**src/rtl/fetch_queue_unit.sv**
```systemverilog
// fetch_queue_unit
//   Instruction-fetch stage: owns the fetch PC, reads the instruction memory
//   combinationally and buffers {pc, instr, pred} entries in a DEPTH-entry
//   FIFO that decode drains through a valid/ready handshake.
//   A redirect flushes the queue and restarts fetch at the word-aligned target.
//
//   Optional feature macro: FETCH_BTFN_PREDICT_EN
//     defined   -> static backward-taken / forward-not-taken prediction on
//                  conditional branches (the entry's pred bit records it)
//     undefined -> sequential fetch only, id_pred_taken tied 0
//
//   Handshake: an entry moves to decode on any rising edge where
//   id_valid && id_ready. id_valid never depends on id_ready, and the head
//   entry (id_pc/id_instr/id_pred_taken) stays stable until it is accepted
//   or a redirect/reset flushes the queue.
module fetch_queue_unit #(
  parameter int unsigned     XLEN     = 64,
  parameter int unsigned     DEPTH    = 4,
  parameter logic [XLEN-1:0] RESET_PC = '0
) (
  input  logic                    clk,
  input  logic                    reset,
  output logic [XLEN-1:0]         imem_addr,
  output logic                    imem_en,
  input  logic [31:0]             imem_rdata,
  input  logic                    redirect_valid,
  input  logic [XLEN-1:0]         redirect_pc,
  output logic                    id_valid,
  input  logic                    id_ready,
  output logic [XLEN-1:0]         id_pc,
  output logic [31:0]             id_instr,
  output logic                    id_pred_taken,
  output logic [$clog2(DEPTH):0]  q_count
);

  localparam int unsigned AW = $clog2(DEPTH);
  localparam int unsigned CW = AW + 1;
  localparam logic [31:0]    NOP_INSTR  = 32'h0000_0013;
  localparam logic [CW-1:0]  FULL_COUNT = CW'(DEPTH);

  // Fetch state and queue bookkeeping
  logic [XLEN-1:0] r_fetch_pc;
  logic [AW-1:0]   r_rd_ptr;
  logic [AW-1:0]   r_wr_ptr;
  logic [CW-1:0]   r_count;

  // Queue storage (contents need no reset; they are only visible when count!=0)
  logic [XLEN-1:0] r_q_pc    [DEPTH];
  logic [31:0]     r_q_instr [DEPTH];

  logic            w_empty;
  logic            w_full;
  logic            w_pop;
  logic            w_enq;
  logic [XLEN-1:0] w_next_pc;
  logic            w_unused_redirect_lsbs;

  // The redirect target is forced word-aligned, so its two low bits are dropped
  assign w_unused_redirect_lsbs = ^redirect_pc[1:0];

  assign w_empty = (r_count == '0);
  assign w_full  = (r_count == FULL_COUNT);

  // Redirect squashes the presented head, so decode can never consume it
  assign id_valid = !w_empty && !redirect_valid;
  assign w_pop    = id_valid && id_ready;

  // A full queue may still accept a fetch in the cycle its head leaves.
  // Reset gates the strobe so it reads 0 immediately on async assertion.
  assign imem_en   = !reset && !redirect_valid && (!w_full || w_pop);
  assign w_enq     = imem_en;
  assign imem_addr = r_fetch_pc;
  assign q_count   = r_count;

  // Head entry is presented combinationally; an empty queue shows a NOP
  assign id_pc    = w_empty ? '0 : r_q_pc[r_rd_ptr];
  assign id_instr = w_empty ? NOP_INSTR : r_q_instr[r_rd_ptr];

`ifdef FETCH_BTFN_PREDICT_EN
  logic            r_q_pred [DEPTH];
  logic            w_bwd_branch;
  logic [XLEN-1:0] w_br_offset;

  // Conditional branch with a negative offset is predicted taken
  assign w_bwd_branch = (imem_rdata[6:0] == 7'b1100011) && imem_rdata[31];
  assign w_br_offset  = {{(XLEN-12){imem_rdata[31]}}, imem_rdata[7],
                         imem_rdata[30:25], imem_rdata[11:8], 1'b0};
  assign w_next_pc    = w_bwd_branch ? (r_fetch_pc + w_br_offset)
                                     : (r_fetch_pc + XLEN'(4));
  assign id_pred_taken = w_empty ? 1'b0 : r_q_pred[r_rd_ptr];

  // Record the prediction alongside the fetched entry
  always_ff @(posedge clk) begin
    if (w_enq) begin
      r_q_pred[r_wr_ptr] <= w_bwd_branch;
    end
  end
`else
  assign w_next_pc     = r_fetch_pc + XLEN'(4);
  assign id_pred_taken = 1'b0;
`endif

  // Write the fetched {pc, instr} pair into the tail slot
  always_ff @(posedge clk) begin
    if (w_enq) begin
      r_q_pc[r_wr_ptr]    <= r_fetch_pc;
      r_q_instr[r_wr_ptr] <= imem_rdata;
    end
  end

  // Fetch PC, pointers and occupancy; redirect overrides enqueue and pop
  always_ff @(posedge clk or posedge reset) begin
    if (reset) begin
      r_fetch_pc <= RESET_PC;
      r_rd_ptr   <= '0;
      r_wr_ptr   <= '0;
      r_count    <= '0;
    end else if (redirect_valid) begin
      r_fetch_pc <= {redirect_pc[XLEN-1:2], 2'b00};
      r_rd_ptr   <= '0;
      r_wr_ptr   <= '0;
      r_count    <= '0;
    end else begin
      if (w_enq) begin
        r_fetch_pc <= w_next_pc;
        r_wr_ptr   <= r_wr_ptr + AW'(1);
      end
      if (w_pop) begin
        r_rd_ptr <= r_rd_ptr + AW'(1);
      end
      r_count <= r_count + CW'(w_enq) - CW'(w_pop);
    end
  end

endmodule

```
**config.mk**
```make
export PLATFORM = asap7
export DESIGN_NAME = fetch_queue_unit
export DESIGN_NICKNAME = d
export VERILOG_FILES = /design/src/rtl/fetch_queue_unit.sv
export SDC_FILE = /design/constraint.sdc
export NUM_CORES = 1
export LEC_CHECK = 0
export BUFFER_PORTS_ARGS = -buffer_cell BUFx2_ASAP7_75t_R
export CAP_MARGIN = 20
export CORE_MARGIN = 1.5
export CORE_UTILIZATION = 59
export CORNER = TC
export CTS_BUF_LIST = BUFx16f_ASAP7_75t_R
export CTS_CLUSTER_SIZE = 28
export DETAILED_ROUTE_END_ITERATION = 12
export PLACE_DENSITY = 0.92
export SYNTH_ARGS = -nofsm -noshare
export SYNTH_HDL_FRONTEND = slang
export SYNTH_SLANG_ARGS = --single-unit
```
**constraint.sdc**
```tcl
# times in ps, capacitances in fF
create_clock -name clk -period 480 [get_ports clk]
set_input_delay 48 -clock clk [delete_from_list [all_inputs] [get_ports clk]]
set_output_delay 48 -clock clk [all_outputs]
set_load 1 [all_outputs]
```
# --- Yosys cells after proc, flatten, opt, wreduce, memory -nomap -nowiden ---
# Memory sizes are Yosys's and may differ from the RTL's.
# Cells that the tools add are included.
totals:
  regBits: 71
  ram_bits: 384
  in_bits: 100
  output_inout_bits: 166
  word_cells: 35
  mem_count: 2
memory_table:
  columns: ["name", "depth", "width", "rd", "rd_ports_with_merged_regs", "write_ports", "line", "text"]
  rows:
  - ["r_q_pc", 4, 64, 1, 0, 1, "48", "logic [XLEN-1:0] r_q_pc [DEPTH];"]
  - ["r_q_instr", 4, 32, 1, 0, 1, "49", "logic [31:0] r_q_instr [DEPTH];"]
classes:
  n_addsub: 5
  n_eq_ne: 1
  mux: 11
  n_reduce_logical: 12
op_table:
  columns: ["operator", "count"]
  rows:
  - ["$mux W64", 3]
  - ["$add A64 B3 Y64 const B", 1]
  - ["$mux W32", 1]
  - ["$mux W2", 4]
  - ["$add A2 B1 Y2 const B", 2]
  - ["$logic_and A1 B1 Y1", 4]
  - ["$logic_not A1 Y1", 4]
  - ["$reduce_bool A2 Y1", 2]
  - ["$add A3 B1 Y3", 1]
  - ["$eq A3 B3 Y1 const B", 1]
  - ["$logic_not A3 Y1", 1]
  - ["$mux W3", 1]
  - ["$sub A3 B1 Y3", 1]
  - ["$mux W1", 2]
  - ["$logic_or A1 B1 Y1", 1]

# --- Logic depth before layout (Yosys ltp) ---
# Gate-level depths: netlist of the first run.
depth:
  word_depth: 9
  mapped_depth: 9
  ltp_nobuf: 9

# --- Least setup slack after synthesis of the first run ---
# Ideal clock, no wire load.
synth_timing:
  path_kind: "input -> register"
  startpoint: "in reset"
  endpoint: "reg r_count[2] (netlist: q_count[2])"
  setup_ps: 18.8
  arrival_ps: 422.1
  t_required_ps: 461.2
  slack_ps: 39.1
  cell_stages: 6
  n_path_buf: 0
  cell_sequence: "INVx1 AND3x1 FAx1 XNOR2x2 XNOR2x2 AND2x2"
synth_via:
  elab_chain_len: 6
synth_rtl:
  columns: ["item", "line", "text"]
  rows:
  - ["start, declared", "22", "input logic reset,"]
  - ["$logic_not A1 Y1 (no line)", null, null]
  - ["$logic_and A1 B1 Y1 (2 in a row)", "70", "assign imem_en = !reset && !redirect_valid && (!w_full || w_pop);"]
  - ["$add A3 B1 Y3", "131", "r_count <= r_count + CW'(w_enq) - CW'(w_pop);"]
  - ["$sub A3 B1 Y3", "131", null]
  - ["$mux W3", "118", "end else if (redirect_valid) begin"]
  - ["end signal, assigned", "131", null]
  - ["end, declared", "45", "logic [CW-1:0] r_count;"]
# No other way between the ends.
# A chain may end at the register's enable or synchronous reset.

# --- Worst setup path in the final report of the first run ---
layout_timing:
  startpoint: "reg r_rd_ptr[0]"
  endpoint: "out id_pc[63]"
layout_via:
  elab_chain_len: 2
layout_rtl:
  columns: ["item", "line", "text"]
  rows:
  - ["start, declared", "43", "logic [AW-1:0] r_rd_ptr;"]
  - ["start signal, assigned", "129", "r_rd_ptr <= r_rd_ptr + AW'(1);"]
  - ["$mem_v2 Z4 W64", null, null]
  - ["$mux W64", "76", "assign id_pc = w_empty ? '0 : r_q_pc[r_rd_ptr];"]
  - ["end, declared", "30", "output logic [XLEN-1:0] id_pc,"]
# No other way between the ends.

==> flow_summary_export.csv, run 1 <==
group,metric,value,unit
run_status,status,"completed",
global_route,use_m2,28.4,%
placement,dp_hpwl,4780,um
route,drt_iter0_drc,550,
layout,fillers,2418,
sta,min_period,462,ps
global_route,grt_remaining_overflow,0,
power_and_ir_drop,power_switching_share,31.3,%
power_and_ir_drop,power_frac_comb,38.4,%
power_and_ir_drop,power.density,13700,nW/um2
worst_setup_path,start_kind,"flip-flop",
route,route.vias.total,23490,
synth,synth-compound-area-share,26.6,%
route,drc,0,
synth,yosysWarningCount,1,
sta,max_freq,2170,MHz
floorplan,core,530,um2
layout,final_nets,2838,
sta,finalSetupTns,0,ps
power_and_ir_drop,finalPower,4.73,mW
placement,gp_congestion,0.578,
clock_tree,htree_levels,1,
worst_setup_path,worst_ep_arrival_time,414,ps
power_and_ir_drop,ir_drop,3870,uV
clock_tree,path_clk_slew,17,ps
worst_setup_path,max_stage_delay,71,ps
worst_setup_path,crit_chain,"BUFx10 > BUFx10 > OA211x2 > OA21x2 > BUFx2",
synth,seq_area_frac_synth,43.0,%
synth,synthSimpleGateAreaFrac,20.9,%
floorplan,std_cell_rows,85,
route,drt-total-wl,7260,um
clock_tree,clk_latency,78,ps
sta,whs,6.90,ps
placement,portBuffers,258,
route,wl_per_cell,2.48,um
synth,synth-seq-cells,445,
sta,finClkSkew,8.76,ps
synth,netlist_instances,2499,
sta,slew_violations,0,
sta,setup_viol,0,
synth,synth.avg_cell_area,0.126,um2
clock_tree,cts_buffers,24,
worst_setup_path,cp_common_cell,"BUFx10",
worst_hold_path,hold_path_class,"primary input to flip-flop",
layout,fin_area,346,um2
global_route,use_m4,3.68,%
synth,synth_comb_area_leader,"compound AO/OA/AOI/OAI gates",
worst_setup_path,crit_path_max_fanout,84,
route,viasPerCell,8.03,
power_and_ir_drop,p_int,3.25,mW
global_route,grt_pass1_wl,11200,um
placement,dp.cells,2824,
power_and_ir_drop,switching_power,1.48,mW
clock_tree,clk_path_buf_depth,3,
layout,syn_to_final_growth,9.45,%
worst_setup_path,crit_required,432,ps
clock_tree,ctsRootBufferMaster,"BUFx16f",
sta,rsz0062_at_grt,"false",
synth,synth_xor_area_share,0.254,%
global_route,grt_pass1_vias,21362,
route,ant_nets,0,
sta,min_period_over_period,96.2,%
floorplan,die_y,26.1,um
clock_tree,cts_tree,"done",
worst_setup_path,slowest_stage,"OA211x2",
global_route,grtUsagem3,26.2,%
run,maxCapViolCount,0,
power_and_ir_drop,pwr-share-clk,16.0,%
layout,antenna_cells,0,
floorplan,die_x,26.1,um
layout,instances_no_fill,2924,
floorplan,die_area,683,um2
synth,synthesis.area,316,um2
sta,worstMarginPinSlew,279,ps
sta,relSlewSlack,12.8,%
placement,place_ws,45.1,ps
clock_tree,cts.sinks,445,
sta,setup_ws,18.2,ps
power_and_ir_drop,leakage,293,nW
synth,ys_types,33,
placement,placed_area,332,um2
synth,synthAdderAreaFrac,0.0646,%
sta,hold_violations,0,
worst_setup_path,endpoint_kind,"primary output",
global_route,busiest_layer,"M2",
global_route,grt_max_degree,157,
layout,drive_gt1_share,37.9,%
global_route,grt_use_total,12.5,%
worst_setup_path,criticalPathCategory,"flip-flop to primary output",
floorplan,initial_core_util,59.5,%
layout,fin_util,65.2,%
floorplan,ios,266,
route,drt-pass1-iter-count,6,
power_and_ir_drop,sequentialPowerShare,45.7,%
-- cell usage in the layout, fill, tap and decap left out, drive strengths merged, types with 5 or more instances in the layout --
cell type and count:
NAND2 440, BUF 388, DFFHQN 376, OA21 346, INV 295, AO21 203
OA211 196, NOR2 95, AND2 77, DFFASRHQN 69, TIEHI 69, OR3 45
AO32 27, AO221 20, OR4 19, AND3 15, OR5 14, AND4 13
OR2 11, AO22 8, NOR3 6, XNOR2 5, TIELO 5
-- cell type report --
type | instances | area, um2 | area share [%]
multi-input cells | 1552 | 151 | 43.8
flip-flops and latches | 445 | 136 | 39.3
repair buffers | 363 | 29.0 | 8.40
inverters | 277 | 12.2 | 3.53
clock buffers | 25 | 8.02 | 2.32
well taps | 170 | 4.96 | 1.43
tie cells | 74 | 3.24 | 0.936
clock inverters | 18 | 1.09 | 0.316
-- cells in the mapped netlist (all sizes together) --
master	instances	area share (%)
AO33	1	0.046
AND4	13	0.42
OR3	45	1.2
DFFHQN	376	35
AND2	77	2.1
NOR2	95	2.6
AND3	15	0.42
NAND2	440	12
OR5	14	0.52
AO32	27	1.0
OR4	19	0.62
NOR3	6	0.30
OAI21	3	0.11
XNOR2	5	0.25
INV	277	3.8
OA21	346	11
OR2	11	0.30
BUF	223	5.3
AO22	8	0.33
DFFASRHQN	69	8.3
FA	1	0.065
TIELO	1	0.014
AO221	20	0.92
OAI22	1	0.046
AND5	4	0.15
AO21	203	5.6
OA211	196	7.2
TIEHI	1	0.014
AOI211	2	0.11
-- layer usage --
layer | share of wire (%) | vias up | wire length (um)
M1 | - | 8705 | -
M2 | 32 | 12631 | 2360
M3 | 49 | 1913 | 3590
M4 | 15 | 239 | 1100
M5 | 2.9 | 2 | 210
M6 | 0.041 | 0 | 3
M7 | 0 | - | 0
-- power groups by stage --
| stage | Sequential [mW] | Clock (mW) | Combinational, mW |
|---|---|---|---|
| 4_1_cts | 2.16 | 0.754 | 1.81 |
| 5_1_grt | 2.18 | 0.784 | 1.90 |
| 3_5_place_dp | 2.19 | 0 | 1.79 |
| 6_report | 2.16 | 0.755 | 1.81 |
| 2_1_floorplan | 2.15 | 0 | 1.49 |
| 3_3_place_gp | 2.18 | 0 | 1.75 |
-- cells by family (layout without fill, tap and decap cells) --
| family | Yosys count | after routing |
|---|---|---|
| xor gates and xnor gates | 5 | 5 |
| adders and majority gates | 1 | 1 |
| AOI/OAI and AO/OA | 807 | 807 |
| other | 2 | 74 |
| buffers and inverters | 500 | 683 |
| DFF | 445 | 445 |
| and+or+nand+nor | 739 | 739 |
-- registers in the layout, indices dropped and copies added, names as in the netlist --
register and flops:
imem_addr 62, q_count 3, r_q_instr 128, r_q_pc 248
r_rd_ptr 2, r_wr_ptr 2
-- worst max-delay path: cells and delay by family (launching register included) --
family	cells	cell delay, ps
AOI/OAI and AO/OA	2	100
DFF	1	61
buffers and inverters	3	104
-- final timing paths --
kind                                                  from                    endpoint  slack, ps  cells after the start
worst max-delay path               r_rd_ptr[0]$_DFFE_PP0P_                   id_pc[63]         18                      5
worst min-delay path                        redirect_pc[3]    imem_addr[3]$_DFFE_PP0P_          7                      2
worst max register to register        q_count[1]$_DFF_PP0_     r_q_pc[3][41]$_DFFE_PP_         22                      8
worst min register to register  r_q_instr[3][24]$_DFFE_PP_  r_q_instr[3][24]$_DFFE_PP_         65                      2
max in group asynchronous                            reset   imem_addr[57]$_DFFE_PP0P_        367                      3
min in group asynchronous                            reset        q_count[1]$_DFF_PP0_         41                      3
-- timing repair --
| item | 4_1_cts | 5_1_grt |
|---|---|---|
| hold endpoints to repair | 88 | 0 |
| hold buffers | 56 | 0 |
| endpoints found under the setup margin | 0 | 31 |
| gates resized for setup | 0 | 5 |
| setup buffers | 0 | 0 |
Power figures use the tool's default switching activity.
==> run 2, diff against run 1 <==
--- a/config.mk
+++ b/config.mk
@@ -7,7 +7,7 @@
 export LEC_CHECK = 0
 export BUFFER_PORTS_ARGS = -buffer_cell BUFx2_ASAP7_75t_R
 export CAP_MARGIN = 20
-export CORE_MARGIN = 1.5
+export CORE_MARGIN = 0.5
 export CORE_UTILIZATION = 59
 export CORNER = TC
 export CTS_BUF_LIST = BUFx16f_ASAP7_75t_R
==> flow_summary_export.csv, run 2 (same netlist as run 1, synthesis figures left out) <==
group,metric,value,unit
run_status,status,"completed",
clock_tree,cts.sinks,445,
sta,setup_ws,34.2,ps
layout,antenna_cells,0,
placement,gp_congestion,0.586,
clock_tree,path_clk_slew,17,ps
layout,final_common_cell,"NAND2x1",
layout,instances_no_fill,2914,
route,ant_nets,0,
floorplan,die_x,24.1,um
floorplan,initial_core_util,59.7,%
clock_tree,htree_levels,1,
global_route,grt_use_total,14.2,%
layout,largest_register_ffs,248,
route,route.vias.total,23375,
worst_setup_path,endpoint_kind,"primary output",
route,drc,0,
route,drt-pass1-iter-count,4,
layout,regMostFlops,"r_q_pc",
floorplan,die_y,24.1,um
placement,place_ws,58.5,ps
layout,drive_gt1_share,37.5,%
worst_hold_path,hold_path_class,"primary input to flip-flop",
worst_setup_path,crit_required,432,ps
worst_setup_path,criticalPathCategory,"flip-flop to primary output",
layout,seq_area,136,um2
sta,finalSetupTns,0,ps
worst_setup_path,worst_ep_arrival_time,398,ps
sta,slew_violations,0,
clock_tree,cts_tree,"done",
layout,final_nets,2827,
worst_setup_path,start_kind,"flip-flop",
floorplan,std_cell_rows,85,
placement,dp.cells,2808,
clock_tree,cts_buffers,24,
floorplan,core,529,um2
power_and_ir_drop,power.density,13800,nW/um2
sta,setup_viol,0,
layout,final_cell_mix,"NAND2x1, DFFHQNx1, OA21x2",
power_and_ir_drop,ir_drop,4350,uV
layout,syn_to_final_growth,9.04,%
clock_tree,ctsRootBufferMaster,"BUFx16f",
global_route,grt_remaining_overflow,0,
sta,min_period_over_period,92.9,%
route,drt_iter0_drc,626,
run,maxCapViolCount,0,
global_route,grt_pass1_wl,10900,um
global_route,grt_pass1_vias,21603,
route,viasPerCell,8.02,
sta,min_period,446,ps
global_route,grt_max_degree,115,
placement,portBuffers,258,
floorplan,die_area,582,um2
power_and_ir_drop,leakage,289,nW
worst_setup_path,crit_path_max_fanout,102,
layout,multiInputGateArea,151,um2
sta,worstMarginPinSlew,251,ps
sta,relSlewSlack,21.7,%
sta,rsz0062_at_grt,"false",
sta,hold_violations,0,
clock_tree,clk_path_buf_depth,3,
clock_tree,cts_resized,0,
sta,finClkSkew,8.94,ps
route,wl_per_cell,2.41,um
worst_hold_path,holdPathStages,3,
clock_tree,clk_latency,78,ps
clock_tree,postCtsSetupRepairBufs,0,
clock_tree,holdBufCountCts,61,
route,drt-total-wl,7030,um
sta,max_freq,2240,MHz
layout,fillers,2495,
floorplan,ios,266,
worst_setup_path,rr_worst_depth,7,
placement,dp_hpwl,4420,um
[run 2: layer usage]
layer	track usage, %	routed length, um	vias to the layer above
M1	-	-	8684
M2	32.0	2290	12579
M3	30.5	3560	1887
M4	3.91	986	223
M5	2.53	192	2
M6	0	1	0
M7	0	0	-
[run 2: worst paths after layout]
check                                             endpoint                       start  slack, ps
worst min-delay path             imem_addr[38]$_DFFE_PP0P_             redirect_pc[38]          6
worst max register to register   imem_addr[47]$_DFFE_PP0P_    imem_addr[5]$_DFFE_PP0P_         47
worst min register to register  r_q_instr[3][15]$_DFFE_PP_  r_q_instr[3][15]$_DFFE_PP_         65
max in group asynchronous        imem_addr[46]$_DFFE_PP0P_                       reset        343
min in group asynchronous             q_count[1]$_DFF_PP0_                       reset          9
worst max-delay path                             id_pc[24]     r_rd_ptr[0]$_DFFE_PP0P_         34
[run 2: metrics by stage]
stage	util [%]	power, mW	cell area, um2	hold WS [ps]
floorplan	-	3.64	319	55.1
global placement	62.3	3.92	330	54.5
detailed placement	62.3	3.96	330	55.0
CTS	65.1	4.74	344	0.492
global route	65.1	4.87	344	1.95
finish	65.1	4.74	344	6.09
[run 2: cell type report]
type | count | share of cell area (%)
multi-input combinational | 1552 | 43.9
sequential | 445 | 39.4
timing repair buffer | 352 | 7.86
inverter | 277 | 3.53
clock buffer | 27 | 2.52
tap | 170 | 1.44
tie | 74 | 0.940
clock inverter | 17 | 0.385
[run 2: critical path: stages (launching register included)]
cell and delay [ps]:
DFFASRHQNx1 76, BUFx6f 50, NAND2x1 48, OA211x2 35, OA21x2 24, BUFx2 21
[run 2: report_power, final]
| part | switching, mW | internal, mW |
|---|---|---|
| clock network | 0.390 | 0.399 |
| logic | 0.787 | 0.999 |
| registers | 0.296 | 1.87 |
| total | 1.47 | 3.27 |
==> run 3, diff against run 2 <==
--- a/config.mk
+++ b/config.mk
@@ -13,7 +13,7 @@
 export CTS_BUF_LIST = BUFx16f_ASAP7_75t_R
 export CTS_CLUSTER_SIZE = 28
 export DETAILED_ROUTE_END_ITERATION = 12
-export PLACE_DENSITY = 0.92
+export PLACE_DENSITY = 0.79
 export SYNTH_ARGS = -nofsm -noshare
 export SYNTH_HDL_FRONTEND = slang
 export SYNTH_SLANG_ARGS = --single-unit
==> constraint.sdc (replaced) <==
# times in ps, capacitances in fF
create_clock -name clk -period 470 [get_ports clk]
set_input_delay 47 -clock clk [delete_from_list [all_inputs] [get_ports clk]]
set_output_delay 47 -clock clk [all_outputs]
set_load 1 [all_outputs]
==> flow_summary_export.csv, run 3 (same netlist as run 1, synthesis figures left out) <==
group,metric,value,unit
layout,instances_no_fill,2919,
clock_tree,cts.sinks,445,
placement,gp_congestion,0.550,
route,ant_nets,0,
layout,final_common_cell,"NAND2x1",
route,m4_length,778,um
layout,seq_area,136,um2
floorplan,die_x,24.1,um
placement,place_ws,60.3,ps
worst_setup_path,crit_path_max_fanout,124,
sta,min_period_over_period,103,%
sta,min_period,484,ps
global_route,grt_pass1_wl,10700,um
sta,hold_violations,0,
worst_setup_path,worst_ep_arrival_time,437,ps
clock_tree,cts_buffers,25,
route,drt-pass1-iter-count,4,
placement,portBuffers,258,
floorplan,std_cell_rows,85,
worst_setup_path,criticalPathCategory,"flip-flop to primary output",
layout,drive_gt1_share,37.8,%
sta,finalSetupTns,-94.5,ps
route,wl_m2,2470,um
sta,worstMarginPinSlew,300,ps
global_route,grt_max_degree,125,
sta,setup_ws,-13.8,ps
route,drt_iter0_drc,500,
global_route,grt_remaining_overflow,0,
power_and_ir_drop,ir_drop,4320,uV
route,viasPerCell,7.89,
layout,fillers,2803,
route,wl_per_cell,2.36,um
floorplan,initial_core_util,59.7,%
floorplan,core,529,um2
sta,max_freq,2070,MHz
clock_tree,htree_levels,1,
layout,largest_register_ffs,248,
global_route,grt_pass1_vias,21179,
placement,dp.cells,2815,
floorplan,ios,266,
power_and_ir_drop,finalPower,4.82,mW
run,maxCapViolCount,0,
sta,setup_viol,9,
layout,multiInputGateArea,151,um2
clock_tree,ctsRootBufferMaster,"BUFx16f",
run_status,status,"finished with violations",
clock_tree,cts_tree,"done",
floorplan,die_y,24.1,um
layout,regMostFlops,"r_q_pc",
layout,syn_to_final_growth,9.37,%
placement,dp_hpwl,4300,um
power_and_ir_drop,leakage,291,nW
sta,finClkSkew,8.43,ps
worst_hold_path,hold_path_class,"primary input to flip-flop",
route,route.m3.wl,3420,um
layout,final_nets,2832,
route,drt-total-wl,6880,um
run_status,violations,"setup timing",
clock_tree,clk_latency,78,ps
clock_tree,postCtsSetupRepairBufs,0,
global_route,grt_use_total,13.9,%
layout,final_cell_mix,"NAND2x1, DFFHQNx1, OA21x2",
clock_tree,clk_path_buf_depth,3,
worst_setup_path,start_kind,"flip-flop",
sta,relSlewSlack,6.25,%
floorplan,die_area,582,um2
power_and_ir_drop,power.density,14000,nW/um2
layout,antenna_cells,0,
route,drc,0,
sta,slew_violations,0,
route,route.vias.total,23027,
clock_tree,path_clk_slew,18,ps
worst_setup_path,endpoint_kind,"primary output",
worst_setup_path,crit_required,423,ps
sta,rsz0062_at_grt,"false",
## run 3: final timing paths
| path | start | depth (start not counted) | end | slack, ps |
|---|---|---|---|---|
| worst max-delay path | r_rd_ptr[0]$_DFFE_PP0P_ | 5 | id_instr[6] | -14 |
| worst min-delay path | redirect_pc[25] | 3 | imem_addr[25]$_DFFE_PP0P_ | 6 |
| worst max register to register | imem_addr[5]$_DFFE_PP0P_ | 7 | imem_addr[57]$_DFFE_PP0P_ | 41 |
| worst min register to register | r_q_instr[1][18]$_DFFE_PP_ | 2 | r_q_instr[1][18]$_DFFE_PP_ | 65 |
| max in group asynchronous | reset | 3 | imem_addr[36]$_DFFE_PP0P_ | 371 |
| min in group asynchronous | reset | 3 | q_count[1]$_DFF_PP0_ | 32 |
## run 3: cell type report
cell class / count / area share [%]
Tap cell: 170 / 1.44
Clock inverter: 20 / 0.540
Inverter: 277 / 3.52
Sequential cell: 445 / 39.3
Clock buffer: 25 / 2.32
Multi-Input combinational cell: 1552 / 43.8
Tie cell: 74 / 0.937
Timing Repair Buffer: 356 / 8.14
## run 3: worst max-delay path: stages, from the launching register on
cell and delay, ps:
DFFASRHQNx1 90, BUFx10 50, NAND2x1 51, OA211x2 35
OA21x2 23, BUFx2 19
## run 3: per-layer routing
| metal | track usage, % | vias to the layer above |
|---|---|---|
| M2 | 33.0 | 12538 |
| M6 | 0 | 0 |
| M4 | 2.68 | 216 |
| M3 | 29.3 | 1577 |
| M7 | 0 | - |
| M1 | - | 8694 |
| M5 | 2.56 | 2 |
## run 3: metrics by stage
step,util (%),instance area (um2),hold slack [ps]
5_1_grt,65.3,345,0.531
4_1_cts,65.2,345,0.0320
3_3_place_gp,62.5,331,64.5
3_5_place_dp,62.5,331,64.5
2_1_floorplan,-,319,54.1
6_report,65.3,345,5.50
## run 3: power by group
group	switching (mW)	internal, mW
logic	0.798	1.03
registers	0.298	1.91
clock network	0.404	0.383
total	1.50	3.32
## run 3: repair_timing
action	CTS	global route
endpoints found under the hold margin	90	0
gates resized for setup	0	2
hold buffers	58	0
endpoints found under the setup margin	0	19
